[config.mk]
export PLATFORM = ihp-sg13g2
export DESIGN_NAME = alu_flat
export DESIGN_NICKNAME = d
export VERILOG_FILES = /design/src/rtl/alu_pkg.sv /design/src/rtl/alu_if.sv /design/src/rtl/alu_shifter.sv /design/src/rtl/alu.sv /design/src/flat_wrapper.sv
export SDC_FILE = /design/constraint.sdc
export NUM_CORES = 1
export LEC_CHECK = 0
export BUFFER_PORTS_ARGS = -buffer_cell sg13g2_buf_4
export CORE_ASPECT_RATIO = 2
export CORE_MARGIN = 24
export CORE_UTILIZATION = 58
export DETAILED_ROUTE_END_ITERATION = 10
export HOLD_SLACK_MARGIN = 0.15
export PLACE_DENSITY = 0.76
export REMOVE_ABC_BUFFERS = 1
export SLEW_MARGIN = 20
export SYNTH_ARGS = -nofsm -noshare
export SYNTH_HDL_FRONTEND = slang
export SYNTH_SLANG_ARGS = --single-unit
[constraint.sdc]
create_clock -name clk_i -period 4.3 [get_ports clk_i]
set_input_delay 0.86 -clock clk_i [delete_from_list [all_inputs] [get_ports clk_i]]
set_output_delay 0.86 -clock clk_i [all_outputs]
set_load 0.05 [all_outputs]
[src/rtl/alu_pkg.sv]
// Shared opcode encodings, shifter modes and width default for the RV32I
// execute-stage ALU and the decode/pipeline logic that drives it.
package alu_pkg;

  localparam int XLEN_DEFAULT = 32;

  typedef logic [3:0] alu_op_t;

  localparam alu_op_t ALU_ADD    = 4'b0000;
  localparam alu_op_t ALU_SUB    = 4'b0001;
  localparam alu_op_t ALU_AND    = 4'b0010;
  localparam alu_op_t ALU_OR     = 4'b0011;
  localparam alu_op_t ALU_XOR    = 4'b0100;
  localparam alu_op_t ALU_SLL    = 4'b0101;
  localparam alu_op_t ALU_SRL    = 4'b0110;
  localparam alu_op_t ALU_SRA    = 4'b0111;
  localparam alu_op_t ALU_SLT    = 4'b1000;
  localparam alu_op_t ALU_SLTU   = 4'b1001;
  localparam alu_op_t ALU_COPY_B = 4'b1111;

  typedef enum logic [1:0] {
    SH_SLL = 2'b00,
    SH_SRL = 2'b01,
    SH_SRA = 2'b10
  } shift_mode_t;

endpackage

[src/rtl/alu_if.sv]
// Operand/result bundle between the EX-stage issue logic (master) and the ALU (slave).
// valid_i qualifies op1_i/op2_i/alu_op_i; there is no ready, the ALU accepts every cycle.
interface alu_if
  import alu_pkg::*;
#(
  parameter int XLEN = XLEN_DEFAULT
);

  logic [XLEN-1:0] op1_i;
  logic [XLEN-1:0] op2_i;
  alu_op_t         alu_op_i;
  logic            valid_i;
  logic [XLEN-1:0] alu_result_o;
  logic            zero_o;
  logic            illegal_op_o;
  logic [XLEN-1:0] result_q_o;
  logic            zero_q_o;
  logic            valid_q_o;

  modport master (
    output op1_i, op2_i, alu_op_i, valid_i,
    input  alu_result_o, zero_o, illegal_op_o, result_q_o, zero_q_o, valid_q_o
  );

  modport slave (
    input  op1_i, op2_i, alu_op_i, valid_i,
    output alu_result_o, zero_o, illegal_op_o, result_q_o, zero_q_o, valid_q_o
  );

endinterface

[src/rtl/alu_shifter.sv]
// Log-stage barrel shifter for SLL/SRL/SRA. Left shifts reuse the right-shift
// stages by bit-reversing the operand on the way in and the result on the way out.
module alu_shifter
  import alu_pkg::*;
#(
  parameter int XLEN    = XLEN_DEFAULT,
  parameter int SHAMT_W = $clog2(XLEN)
) (
  input  logic [XLEN-1:0]    value,
  input  logic [SHAMT_W-1:0] amount,
  input  shift_mode_t        mode,
  output logic [XLEN-1:0]    result
);

  logic            left;
  logic            fill;
  logic [XLEN-1:0] value_rev;
  logic [XLEN-1:0] post;
  logic [XLEN-1:0] post_rev;
  logic [XLEN-1:0] stg [SHAMT_W+1];

  assign left = (mode == SH_SLL);
  // Only SRA pulls in the sign bit; SLL and SRL shift in zeros.
  assign fill = (mode == SH_SRA) & value[XLEN-1];

  for (genvar b = 0; b < XLEN; b++) begin : g_rev
    assign value_rev[b] = value[XLEN-1-b];
    assign post_rev[b]  = post[XLEN-1-b];
  end

  assign stg[0] = left ? value_rev : value;

  for (genvar s = 0; s < SHAMT_W; s++) begin : g_stage
    localparam int STEP = 1 << s;
    assign stg[s+1] = amount[s] ? {{STEP{fill}}, stg[s][XLEN-1:STEP]} : stg[s];
  end

  assign post   = stg[SHAMT_W];
  assign result = left ? post_rev : post;

endmodule

[src/rtl/alu.sv]
// RV32I integer ALU: combinational result/zero/illegal for EX-stage use and
// forwarding, plus a registered copy with valid for the EX/MEM boundary.
module alu
  import alu_pkg::*;
#(
  parameter int XLEN = XLEN_DEFAULT
) (
  input logic  clk_i,
  input logic  rst_n_i,
  alu_if.slave bus
);

  localparam int SHAMT_W = $clog2(XLEN);

  logic [XLEN-1:0] result;
  logic            zero;
  logic            illegal;
  logic            lt_signed;
  logic            lt_unsigned;
  shift_mode_t     sh_mode;
  logic [XLEN-1:0] sh_result;
  logic [XLEN-1:0] result_q;
  logic            zero_q;
  logic            valid_q;

  // Shift mode is decoded outside the result mux so the shifter output does
  // not feed back into the process that selects it.
  assign sh_mode = (bus.alu_op_i == ALU_SRA) ? SH_SRA :
                   (bus.alu_op_i == ALU_SRL) ? SH_SRL : SH_SLL;

  alu_shifter #(
    .XLEN    (XLEN),
    .SHAMT_W (SHAMT_W)
  ) u_shifter (
    .value  (bus.op1_i),
    .amount (bus.op2_i[SHAMT_W-1:0]),
    .mode   (sh_mode),
    .result (sh_result)
  );

  assign lt_signed   = $signed(bus.op1_i) < $signed(bus.op2_i);
  assign lt_unsigned = bus.op1_i < bus.op2_i;

  always_comb begin
    result  = '0;
    illegal = 1'b0;
    case (bus.alu_op_i)
      ALU_ADD:    result = bus.op1_i + bus.op2_i;
      ALU_SUB:    result = bus.op1_i - bus.op2_i;
      ALU_AND:    result = bus.op1_i & bus.op2_i;
      ALU_OR:     result = bus.op1_i | bus.op2_i;
      ALU_XOR:    result = bus.op1_i ^ bus.op2_i;
      ALU_SLL,
      ALU_SRL,
      ALU_SRA:    result = sh_result;
      ALU_SLT:    result = {{(XLEN-1){1'b0}}, lt_signed};
      ALU_SLTU:   result = {{(XLEN-1){1'b0}}, lt_unsigned};
      ALU_COPY_B: result = bus.op2_i;
      default:    illegal = 1'b1;
    endcase
  end

  assign zero = (result == '0);

  // Reset wins over a simultaneous valid_i; result/zero only load on valid_i.
  always_ff @(posedge clk_i) begin
    if (!rst_n_i) begin
      result_q <= '0;
      zero_q   <= 1'b1;
      valid_q  <= 1'b0;
    end else begin
      valid_q <= bus.valid_i;
      if (bus.valid_i) begin
        result_q <= result;
        zero_q   <= zero;
      end
    end
  end

  assign bus.alu_result_o = result;
  assign bus.zero_o       = zero;
  assign bus.illegal_op_o = illegal;
  assign bus.result_q_o   = result_q;
  assign bus.zero_q_o     = zero_q;
  assign bus.valid_q_o    = valid_q;

endmodule

[src/flat_wrapper.sv]
// flat-port wrapper written by rule: the top's interface ports become plain ports
module alu_flat import alu_pkg::*;
#(
  parameter int XLEN = XLEN_DEFAULT
)
  (clk_i, rst_n_i, bus_op1_i, bus_op2_i, bus_alu_op_i, bus_valid_i, bus_alu_result_o, bus_zero_o, bus_illegal_op_o, bus_result_q_o, bus_zero_q_o, bus_valid_q_o);
  alu_if #(.XLEN(XLEN)) bus_i ();
  input logic clk_i;
  input logic rst_n_i;
  input wire logic [$bits(bus_i.op1_i)-1:0] bus_op1_i;
  input wire logic [$bits(bus_i.op2_i)-1:0] bus_op2_i;
  input wire logic [$bits(bus_i.alu_op_i)-1:0] bus_alu_op_i;
  input wire logic [$bits(bus_i.valid_i)-1:0] bus_valid_i;
  output wire logic [$bits(bus_i.alu_result_o)-1:0] bus_alu_result_o;
  output wire logic [$bits(bus_i.zero_o)-1:0] bus_zero_o;
  output wire logic [$bits(bus_i.illegal_op_o)-1:0] bus_illegal_op_o;
  output wire logic [$bits(bus_i.result_q_o)-1:0] bus_result_q_o;
  output wire logic [$bits(bus_i.zero_q_o)-1:0] bus_zero_q_o;
  output wire logic [$bits(bus_i.valid_q_o)-1:0] bus_valid_q_o;
  assign bus_i.op1_i = bus_op1_i;
  assign bus_i.op2_i = bus_op2_i;
  assign bus_i.alu_op_i = bus_alu_op_i;
  assign bus_i.valid_i = bus_valid_i;
  assign bus_alu_result_o = bus_i.alu_result_o;
  assign bus_zero_o = bus_i.zero_o;
  assign bus_illegal_op_o = bus_i.illegal_op_o;
  assign bus_result_q_o = bus_i.result_q_o;
  assign bus_zero_q_o = bus_i.zero_q_o;
  assign bus_valid_q_o = bus_i.valid_q_o;
  alu #(.XLEN(XLEN)) u_core (.clk_i(clk_i), .rst_n_i(rst_n_i), .bus(bus_i));
endmodule
==> results of run 1 <==
==> final cells by class <==
class                      instances  area [um^2]
clock buffer                       9        386.5
inverter                          79        462.7
timing repair buffer             842         8012
clock inverter                     6        32.66
tie                               34        246.8
multi-input combinational       1388        15630
sequential                        34         1666
fill                            1654         8112
==> Yosys cell counts (55+ instances only) <==
cell,number
nand3_1,62
a21oi_1,126
mux2_1,55
buf_1,130
inv_1,72
a22oi_1,81
mux4_1,56
nor3_1,68
nand2_1,113
nor2_1,204
o21ai_1,209
a221oi_1,67
==> logic make-up (layout without fill, tap and decap cells) <==
group,count (synthesis),in the layout
AO/OA/AOI/OAI,516,516
XOR/XNOR,53,53
buffers and inverters,328,936
flip-flops,34,34
multiplexers,114,114
other,1,34
AND/OR/NAND/NOR,705,705
==> where the power goes <==
group / internal, uW / switching [uW]
Clock: 289 / 125
Sequential: 455 / 8.95
Combinational: 553 / 784
==> final timing paths <==
kind,from,end,slack [ps]
max reg2reg,u_core.bus.result_q_o[30]$_SDFFE_PN0P_,u_core.bus.result_q_o[30]$_SDFFE_PN0P_,3770
min,u_core.bus.result_q_o[26]$_SDFFE_PN0P_,u_core.bus.result_q_o[26]$_SDFFE_PN0P_,310
min reg2reg,u_core.bus.result_q_o[26]$_SDFFE_PN0P_,u_core.bus.result_q_o[26]$_SDFFE_PN0P_,310
max,bus_op1_i[3],bus_zero_o,-310
==> routing by layer <==
| metal | track usage [%] | vias up |
|---|---|---|
| Metal4 | 8.567 | 94 |
| Metal3 | 19.52 | 2141 |
| Metal2 | 45.41 | 7834 |
| Metal5 | 0 | - |
| Metal1 | - | 7576 |
==> registers in the layout (all words and copies together), names as in the netlist <==
register	flops
u_core.bus.result_q_o	32
u_core.bus.valid_q_o	1
u_core.bus.zero_q_o	1
==> what timing repair did <==
| action | in CTS | in global routing |
|---|---|---|
| pin swaps | 17 | 35 |
| setup buffers | 37 | 55 |
| resized for setup | 17 | 65 |
| setup endpoints to repair | 3 | 9 |
==> critical path, stage by stage <==
cell and delay, ps:
buf_4 70, buf_1 90, inv_2 40, buf_1 100, buf_1 170, mux4_1 290, a22oi_1 110, and3_2 150
mux4_1 220, mux2_1 150, a221oi_1 150, nand3_1 140, buf_1 100, nor4_2 150, nand4_1 200, or4_1 270
nor4_2 120, nand4_1 160, nor2_2 100, buf_8 110
==> stage by stage <==
| stage | utilization [%] | total power (uW) | TNS [ps] | instance area (um^2) | cells |
|---|---|---|---|---|---|
| final | 76.52 | 2216 | -775.1 | 26440 | 2392 |
| after global routing | 76.52 | 2304 | -1806 | 26440 | 2392 |
| after CTS | 74.19 | 2103 | -341.2 | 25630 | 2339 |
| after detailed placement | 71.99 | 1667 | -404.5 | 24880 | 2287 |
| after global placement | 71.99 | 1646 | -296.0 | 24880 | 2287 |
| after floorplan | - | 1103 | -50270 | 17890 | 1535 |
==> flow_summary_export.csv, run 1 <==
group,metric,value,unit
global_route,grt_pass1_vias,15070,
global_route,grtUsageTotal,17.31,%
finish,final_common_cell,"buf_1",
floorplanning,core,34550,um^2
timing,final_hold_viol_count,0,
power,powerDensity,83.82,nW/um^2
timing,fin_crit_sh,107.1,%
timing,setup_viol,5,
critical_path,path_class,"in -> out",
finish,nets,2459,
timing,drv_fanout,0,
yosys,synth.distinct_cells,44,
cts,hold_buffers,0,
floorplanning,die-area,56740,um^2
floorplanning,die_w,180.9,um
yosys,synth_comb_area_leader,"simple AND/OR/NAND/NOR gates",
worst_hold_path,hold_path.class,"reg -> reg",
yosys,postSynthCellCount,1751,
floorplanning,die_y,313.7,um
global_route,grt_pass1_wl,111.0,mm
flow_run,drv_cap,0,
route,wl_metal2,32.15,mm
cts,cts_tree,"done",
yosys,synth-xor-area-share,3.757,%
critical_path,start_kind,"input pin",
worst_hold_path,hold_depth,2,
floorplanning,n_tap_cell,0,
route,wl_metal3,25.93,mm
finish,layout_common_cells,"buf_1, o21ai_1, nor2_1",
yosys,muxShareOfSynthArea,15.59,%
route,wl_per_cell,33.01,um
power,ir_drop,936.3,uV
yosys,synth-simple-area-share,30.52,%
yosys,postSynthAreaPerCell,11.69,um^2
timing,holdWs,305.8,ps
placed_design,place.gp.congestion,0.6933,
route,totalWireLength,78.96,mm
critical_path,critPathArrivalTime,3750,ps
yosys,synth_ff_type,"dfrbpq_1",
yosys,post-synth-top-area-cell,"mux4_1",
power,leakage,0.6922,uW
route,ant_nets,0,
route,dr.first_iter.drc_count,2456,
placed_design,hpwl,64.36,mm
cts,numCtsBuffers,9,
finish,drive_gt1_share,14.09,%
floorplanning,num_io_pins,139,
global_route,antenna_found_initial,0,
global_route,grt_max_degree,9,
cts,cts.reportedPaths.clkPinSlew,20,ps
cts,cts.sinks,34,
timing,relSlewSlack,83.28,%
cts,root_buffer,"buf_8",
yosys,seq_area_frac_synth,8.135,%
yosys,yosysWarnings,1,
floorplanning,start_util,59.26,%
run_status,violations,"setup timing",
cts,htree_levels,3,
yosys,netlist_area,20480,um^2
finish,synthToLayoutAreaGrowth,29.12,%
run_status,status,"complete, but fails checks",
timing,worstMarginPinSlew,419.2,ps
timing,max_freq,217.1,MHz
cts,clk_path_buf_depth,2,
critical_path,critical_path.max_fanout,5,
yosys,synth_area_leaders,"mux4_1, o21ai_1, dfrbpq_1",
route,viasPerCell,7.377,
yosys,synth_compound_area_share,25.94,%
timing,period_minus_slack,4605,ps
route,vias,17650,
timing,fin_ws,-305.2,ps
floorplanning,rows,69,
cts,clkLatencyLatePin,210,ps
critical_path,end_kind,"output port",
route,drt-pass1-iter-count,5,
timing,finalClockSkew,0,ps
placed_design,io_buffer_count,138,
finish,diodes,0,
route,maxUsedRoutingLayer,"Metal5",
placed_design,pre_cts_slack,-347.2,ps
timing,rsz0062_at_grt,"yes",
yosys,yosysTopAreaCellShare,10.42,%
yosys,synth_seq_cells,34,
timing,slew_violations,0,
route,drc,0,
critical_path,cp.required,3440,ps
global_route,overflow,0,
critical_path,worstRegToRegCells,3,
route,wl_metal4,20.45,mm
Power figures use the tool's default switching activity.
==> run 2: changes to the inputs <==
SKIP_CTS_REPAIR_TIMING = 1   (was default)
==> run 2 against run 1 <==
Net effect:
- the run still ends with setup timing unresolved
- worst hold slack better by 1.7 ps
- clock skew unchanged
- critical endpoint unchanged
- routed wire length is 1.4% lower
- sequential cell count did not move
- clock-buffer cell count stayed put
- sequential power barely moved
- sequential share of layout area increased by 0.062 points
- global-route usage decreased by 0.20 points
- maximum frequency shrank 0.88%
- die area unchanged
- combinational power hardly changed
==> flow_summary_export.csv, run 2 (synthesized netlist as in run 1, its figures left out) <==
group,metric,value,unit
flow_run,drv_cap,0,
critical_path,crit_buf_inv,5,
finish,regArea,1666,um^2
worst_hold_path,hold_path.class,"reg -> reg",
floorplanning,die_y,313.7,um
cts,cts.reportedPaths.clkPinSlew,20,ps
finish,layout.cells.non_filler,2352,
timing,fin_ws,-346.0,ps
placed_design,io_buffer_count,138,
critical_path,critical_path.max_fanout,7,
floorplanning,die_w,180.9,um
finish,nets,2419,
finish,final_common_cell,"buf_1",
timing,slew_violations,0,
finish,fillers,1691,
cts,cts_tree,"done",
floorplanning,start_util,59.26,%
cts,cts.sinks,34,
timing,drv_fanout,0,
timing,max_freq,215.2,MHz
global_route,grt_max_degree,9,
run_status,status,"complete, but fails checks",
placed_design,post-place-cells,2287,
timing,relSlewSlack,82.96,%
route,ant_nets,0,
critical_path,slowest_stage,"or4_1",
timing,finalClockSkew,0,ps
route,wl_per_cell,33.11,um
power,p_int,1283,uW
timing,fin_crit_sh,108.0,%
timing,setup_viol,1,
finish,largest_reg_flops,32,
power,powerDensity,83.55,nW/um^2
power,clock_power_share,18.9,%
critical_path,path_class,"in -> out",
timing,tns,-346.0,ps
critical_path,rrSetupSlack,3780,ps
floorplanning,rows,69,
global_route,antenna_found_initial,0,
critical_path,worst_path_largest_cell_delay,260,ps
route,dr.first_iter.drc_count,2575,
timing,rsz0062_at_grt,"yes",
route,drt-pass1-iter-count,7,
timing,final_hold_viol_count,0,
power,p_comb_share,59.9,%
floorplanning,die-area,56740,um^2
power,leakage,0.6999,uW
placed_design,hpwl,64.36,mm
finish,layout_common_cells,"buf_1, o21ai_1, nor2_1",
power,swShare,41.31,%
global_route,grt_pass1_vias,14830,
critical_path,cp_top_family,"simple AND/OR/NAND/NOR gates",
cts,root_buffer,"buf_8",
placed_design,dpl_cell_area,24880,um^2
power,seq_power_share,21.2,%
route,totalWireLength,77.87,mm
cts,htree_levels,3,
floorplanning,core,34550,um^2
global_route,overflow,0,
timing,worstMarginPinSlew,427.2,ps
critical_path,critPathArrivalTime,3790,ps
finish,synthToLayoutAreaGrowth,27.88,%
route,viasPerCell,7.381,
timing,period_minus_slack,4646,ps
power,ir_drop,1085,uV
critical_path,cp.required,3440,ps
power,p_sw,903.9,uW
floorplanning,n_tap_cell,0,
cts,clk_path_buf_depth,2,
finish,fin_util,75.78,%
critical_path,start_kind,"input pin",
finish,drive_gt1_share,14.37,%
cts,clkLatencyLatePin,210,ps
finish,diodes,0,
critical_path,path_cells,"buf_16, buf_1, inv_1, a22oi_1, buf_2, o21ai_1, nand3_1, mux4_1, mux2_1, a221oi_1, nand3_1, nor4_2, nand4_1, or4_1, nor4_2, nand4_1, nor2_2, buf_8",
global_route,grtUsageTotal,17.11,%
finish,multi_input_area,15620,um^2
route,vias,17360,
critical_path,end_kind,"output port",
route,drc,0,
placed_design,place.gp.congestion,0.6933,
run_status,violations,"setup timing",
global_route,grt_pass1_wl,109.5,mm
finish,final_area,26190,um^2
cts,numCtsBuffers,9,
floorplanning,num_io_pins,139,
## run 2: worst min-delay path, stage by stage (launching register included)
cell	delay, ps
dfrbpq_1	170
nor2_1	60
nor3_1	40
## run 2: area by class of cell
cell class              count  area share [%]
flip-flops and latches     34           6.361
clock inverters             6          0.1247
repair buffers            802           29.69
tie cells                  34          0.9424
clock buffers               9           1.476
multi-input cells        1388           59.64
inverters                  79           1.767
## run 2: path summary, 6_finish.rpt
kind,startpoint,endpoint,depth (start not counted)
max reg2reg,u_core.bus.result_q_o[13]$_SDFFE_PN0P_,u_core.bus.result_q_o[13]$_SDFFE_PN0P_,3
min reg2reg,u_core.bus.result_q_o[2]$_SDFFE_PN0P_,u_core.bus.result_q_o[2]$_SDFFE_PN0P_,2
max,bus_alu_op_i[3],bus_zero_o,18
min,u_core.bus.result_q_o[2]$_SDFFE_PN0P_,u_core.bus.result_q_o[2]$_SDFFE_PN0P_,2
## run 2: routing by layer
layer / track usage [%] / up-vias / wire (um)
Metal5: 0 / - / 268
Metal3: 19.36 / 2006 / 25830
Metal4: 8.196 / 83 / 19680
Metal2: 45.07 / 7777 / 32090
Metal1: - / 7495 / -
## run 2: power groups by stage
stage / clock [uW] / combinational, uW / sequential, uW
2_1_floorplan: 0 / 602 / 501
3_3_place_gp: 0 / 1180 / 466
3_5_place_dp: 0 / 1200 / 467
4_1_cts: 414 / 1210 / 464
5_1_grt: 427 / 1380 / 466
6_report: 413 / 1310 / 464
## run 2: metrics by stage
step | setup WS (ps) | hold WS, ps | power, uW
final | -346.0 | 307.5 | 2188
after detailed placement | -347.2 | 300.4 | 1667
after global routing | -463.3 | 321.0 | 2272
after floorplan | -2596 | 419.1 | 1103
after global placement | -296.0 | 293.5 | 1646
after CTS | -376.1 | 307.5 | 2085
==> run 3: changes to the inputs <==
CTS_BUF_LIST = sg13g2_buf_8   (was default)
==> run 3 against run 2 <==
Net effect:
- the flow still finishes with violations (setup timing)
- register-to-register slack about the same
- combinational power hardly changed
- via count is 1.2% lower
- critical path depth unchanged
- setup slack improved by 37 ps
- sequential share of layout area about the same
- final area decreased by 0.70%
- power decreased by 7.3%
- clock-buffer cell count unchanged
- utilization down 0.53 points
- worst hold slack worse by 1.8 ps
- routed wire length down 0.91%
- critical endpoint unchanged
- highest routed layer unchanged
==> flow_summary_export.csv, run 3 (synthesized netlist as in run 1, its figures left out) <==
group,metric,value,unit
finish,layout_common_cells,"buf_1, o21ai_1, nor2_1",
timing,holdWs,305.7,ps
power,ir_drop,1546,uV
timing,period_minus_slack,4609,ps
power,leakage,0.7025,uW
critical_path,critPathArrivalTime,3750,ps
finish,diodes,0,
critical_path,worstSetupEndpoint,"bus_zero_o",
finish,nets,2418,
cts,htree_levels,3,
floorplanning,die-area,56740,um^2
finish,fillers,1723,
timing,rsz0062_at_grt,"yes",
timing,relSlewSlack,83.41,%
critical_path,path_depth,18,
floorplanning,n_tap_cell,0,
critical_path,rrSetupSlack,3770,ps
floorplanning,die_y,313.7,um
critical_path,worst_path_largest_cell_delay,270,ps
placed_design,pre_cts_slack,-347.2,ps
critical_path,start_kind,"input pin",
critical_path,startpoint,"bus_alu_op_i[3]",
cts,clkLatencyLatePin,170,ps
floorplanning,rows,69,
critical_path,cp_top_family,"simple AND/OR/NAND/NOR gates",
critical_path,rr_startpoint,"u_core.bus.result_q_o[13]$_SDFFE_PN0P_",
timing,worstMarginPinSlew,416.0,ps
finish,layout.cells.non_filler,2351,
critical_path,path_cells,"buf_16, buf_1, inv_1, a22oi_1, buf_2, o21ai_1, nand3_1, mux4_1, mux2_1, a221oi_1, nand3_1, nor4_2, nand4_1, or4_1, nor4_2, nand4_1, nor2_2, buf_8",
floorplanning,core,34550,um^2
route,viasPerCell,7.296,
timing,fin_ws,-309.0,ps
critical_path,slowest_stage,"or4_1",
route,wl_metal3,25.52,mm
global_route,grt_pass1_wl,108.8,mm
global_route,grt_pass1_vias,14780,
route,vias,17150,
global_route,grtUsageTotal,16.98,%
route,totalWireLength,77.17,mm
critical_path,crit_buf_inv,5,
floorplanning,start_util,59.26,%
route,wl_metal2,31.83,mm
floorplanning,num_io_pins,139,
critical_path,worstRegToRegCells,3,
run_status,violations,"setup timing",
timing,fin_crit_sh,107.2,%
critical_path,path_class,"in -> out",
cts,cts.reportedPaths.clkPinSlew,30,ps
route,dr.first_iter.drc_count,2343,
worst_hold_path,hold_path.class,"reg -> reg",
placed_design,place.gp.congestion,0.6933,
cts,cts.sinks,34,
placed_design,post-place-cells,2287,
cts,cts_tree,"done",
timing,max_freq,217.0,MHz
power,powerDensity,77.96,nW/um^2
global_route,top_usage_layer,"Metal2",
route,wl_metal4,19.41,mm
global_route,grt_max_degree,9,
floorplanning,die_w,180.9,um
placed_design,io_buffer_count,138,
finish,drive_gt1_share,14.33,%
power,p_total,2027,uW
critical_path,cp.required,3440,ps
cts,clk_path_buf_depth,2,
route,drt-pass1-iter-count,6,
finish,synthToLayoutAreaGrowth,26.98,%
timing,finalClockSkew,0,ps
finish,final_common_cell,"buf_1",
critical_path,r2r-end,"u_core.bus.result_q_o[13]$_SDFFE_PN0P_",
flow_run,drv_cap,0,
timing,setup_viol,1,
critical_path,end_kind,"output port",
timing,drv_fanout,0,
timing,slew_violations,0,
cts,root_buffer,"buf_8",
finish,largest_reg_flops,32,
run_status,status,"complete, but fails checks",
global_route,antenna_found_initial,0,
global_route,gr-usage-metal3,19.38,%
global_route,gr-usage-metal2,44.49,%
placed_design,hpwl,64.36,mm
global_route,use_metal4,8.125,%
cts,numCtsBuffers,9,
route,ant_nets,0,
critical_path,critical_path.max_fanout,7,
global_route,overflow,0,
route,wl_per_cell,32.82,um
timing,final_hold_viol_count,0,
route,drc,0,
## run 3: cell types whose count changed in the layout (fill, tap and decap cells not counted), sizes merged
cell	delta
buf	-1
## run 3: worst min path at each step
stage | from | endpoint | slack, ps | cells after the start
2_1_floorplan | u_core.bus.result_q_o[0]$_SDFFE_PN0P_ | u_core.bus.result_q_o[0]$_SDFFE_PN0P_ | 420 | 2
3_3_place_gp | u_core.bus.result_q_o[0]$_SDFFE_PN0P_ | u_core.bus.result_q_o[0]$_SDFFE_PN0P_ | 290 | 2
3_5_place_dp | u_core.bus.result_q_o[2]$_SDFFE_PN0P_ | u_core.bus.result_q_o[2]$_SDFFE_PN0P_ | 300 | 2
4_1_cts | u_core.bus.result_q_o[2]$_SDFFE_PN0P_ | u_core.bus.result_q_o[2]$_SDFFE_PN0P_ | 310 | 2
5_1_grt | u_core.bus.result_q_o[2]$_SDFFE_PN0P_ | u_core.bus.result_q_o[2]$_SDFFE_PN0P_ | 320 | 2
6_report | u_core.bus.result_q_o[2]$_SDFFE_PN0P_ | u_core.bus.result_q_o[2]$_SDFFE_PN0P_ | 310 | 2
## run 3: worst register-to-register path, stage delays in order (launching register included)
cell	delay, ps
dfrbpq_1	210
nor2_1	50
a21oi_1	70
and2_1	90
## run 3: per-layer routing
layer	vias up	share of wire, %
Metal2	7601	41
Metal3	1973	33
Metal5	-	0.52
Metal1	7489	-
Metal4	90	25
## run 3: through the flow
| step | instance area [um^2] | setup TNS (ps) | utilization [%] |
|---|---|---|---|
| 2_1_floorplan | 17890 | -50270 | - |
| 3_3_place_gp | 24880 | -296.0 | 71.99 |
| 3_5_place_dp | 24880 | -404.5 | 71.99 |
| 4_1_cts | 25120 | -434.8 | 72.70 |
| 5_1_grt | 26000 | -530.5 | 75.25 |
| 6_report | 26000 | -309.0 | 75.25 |
## run 3: area by class of cell
cell class | instances | area (um^2) | share of cell area, %
Clock buffer | 9 | 212.3 | 0.8164
Clock inverter | 6 | 32.66 | 0.1256
Inverter | 79 | 462.7 | 1.779
Multi-Input combinational cell | 1388 | 15620 | 60.06
Sequential cell | 34 | 1666 | 6.406
Tie cell | 34 | 246.8 | 0.9490
Timing Repair Buffer | 801 | 7766 | 29.87
## run 3: report_power, final
part	total, uW	switching [uW]	internal, uW
registers	464	8.69	455
clock network	257	98.7	158
logic	1310	768	538
total	2030	876	1150
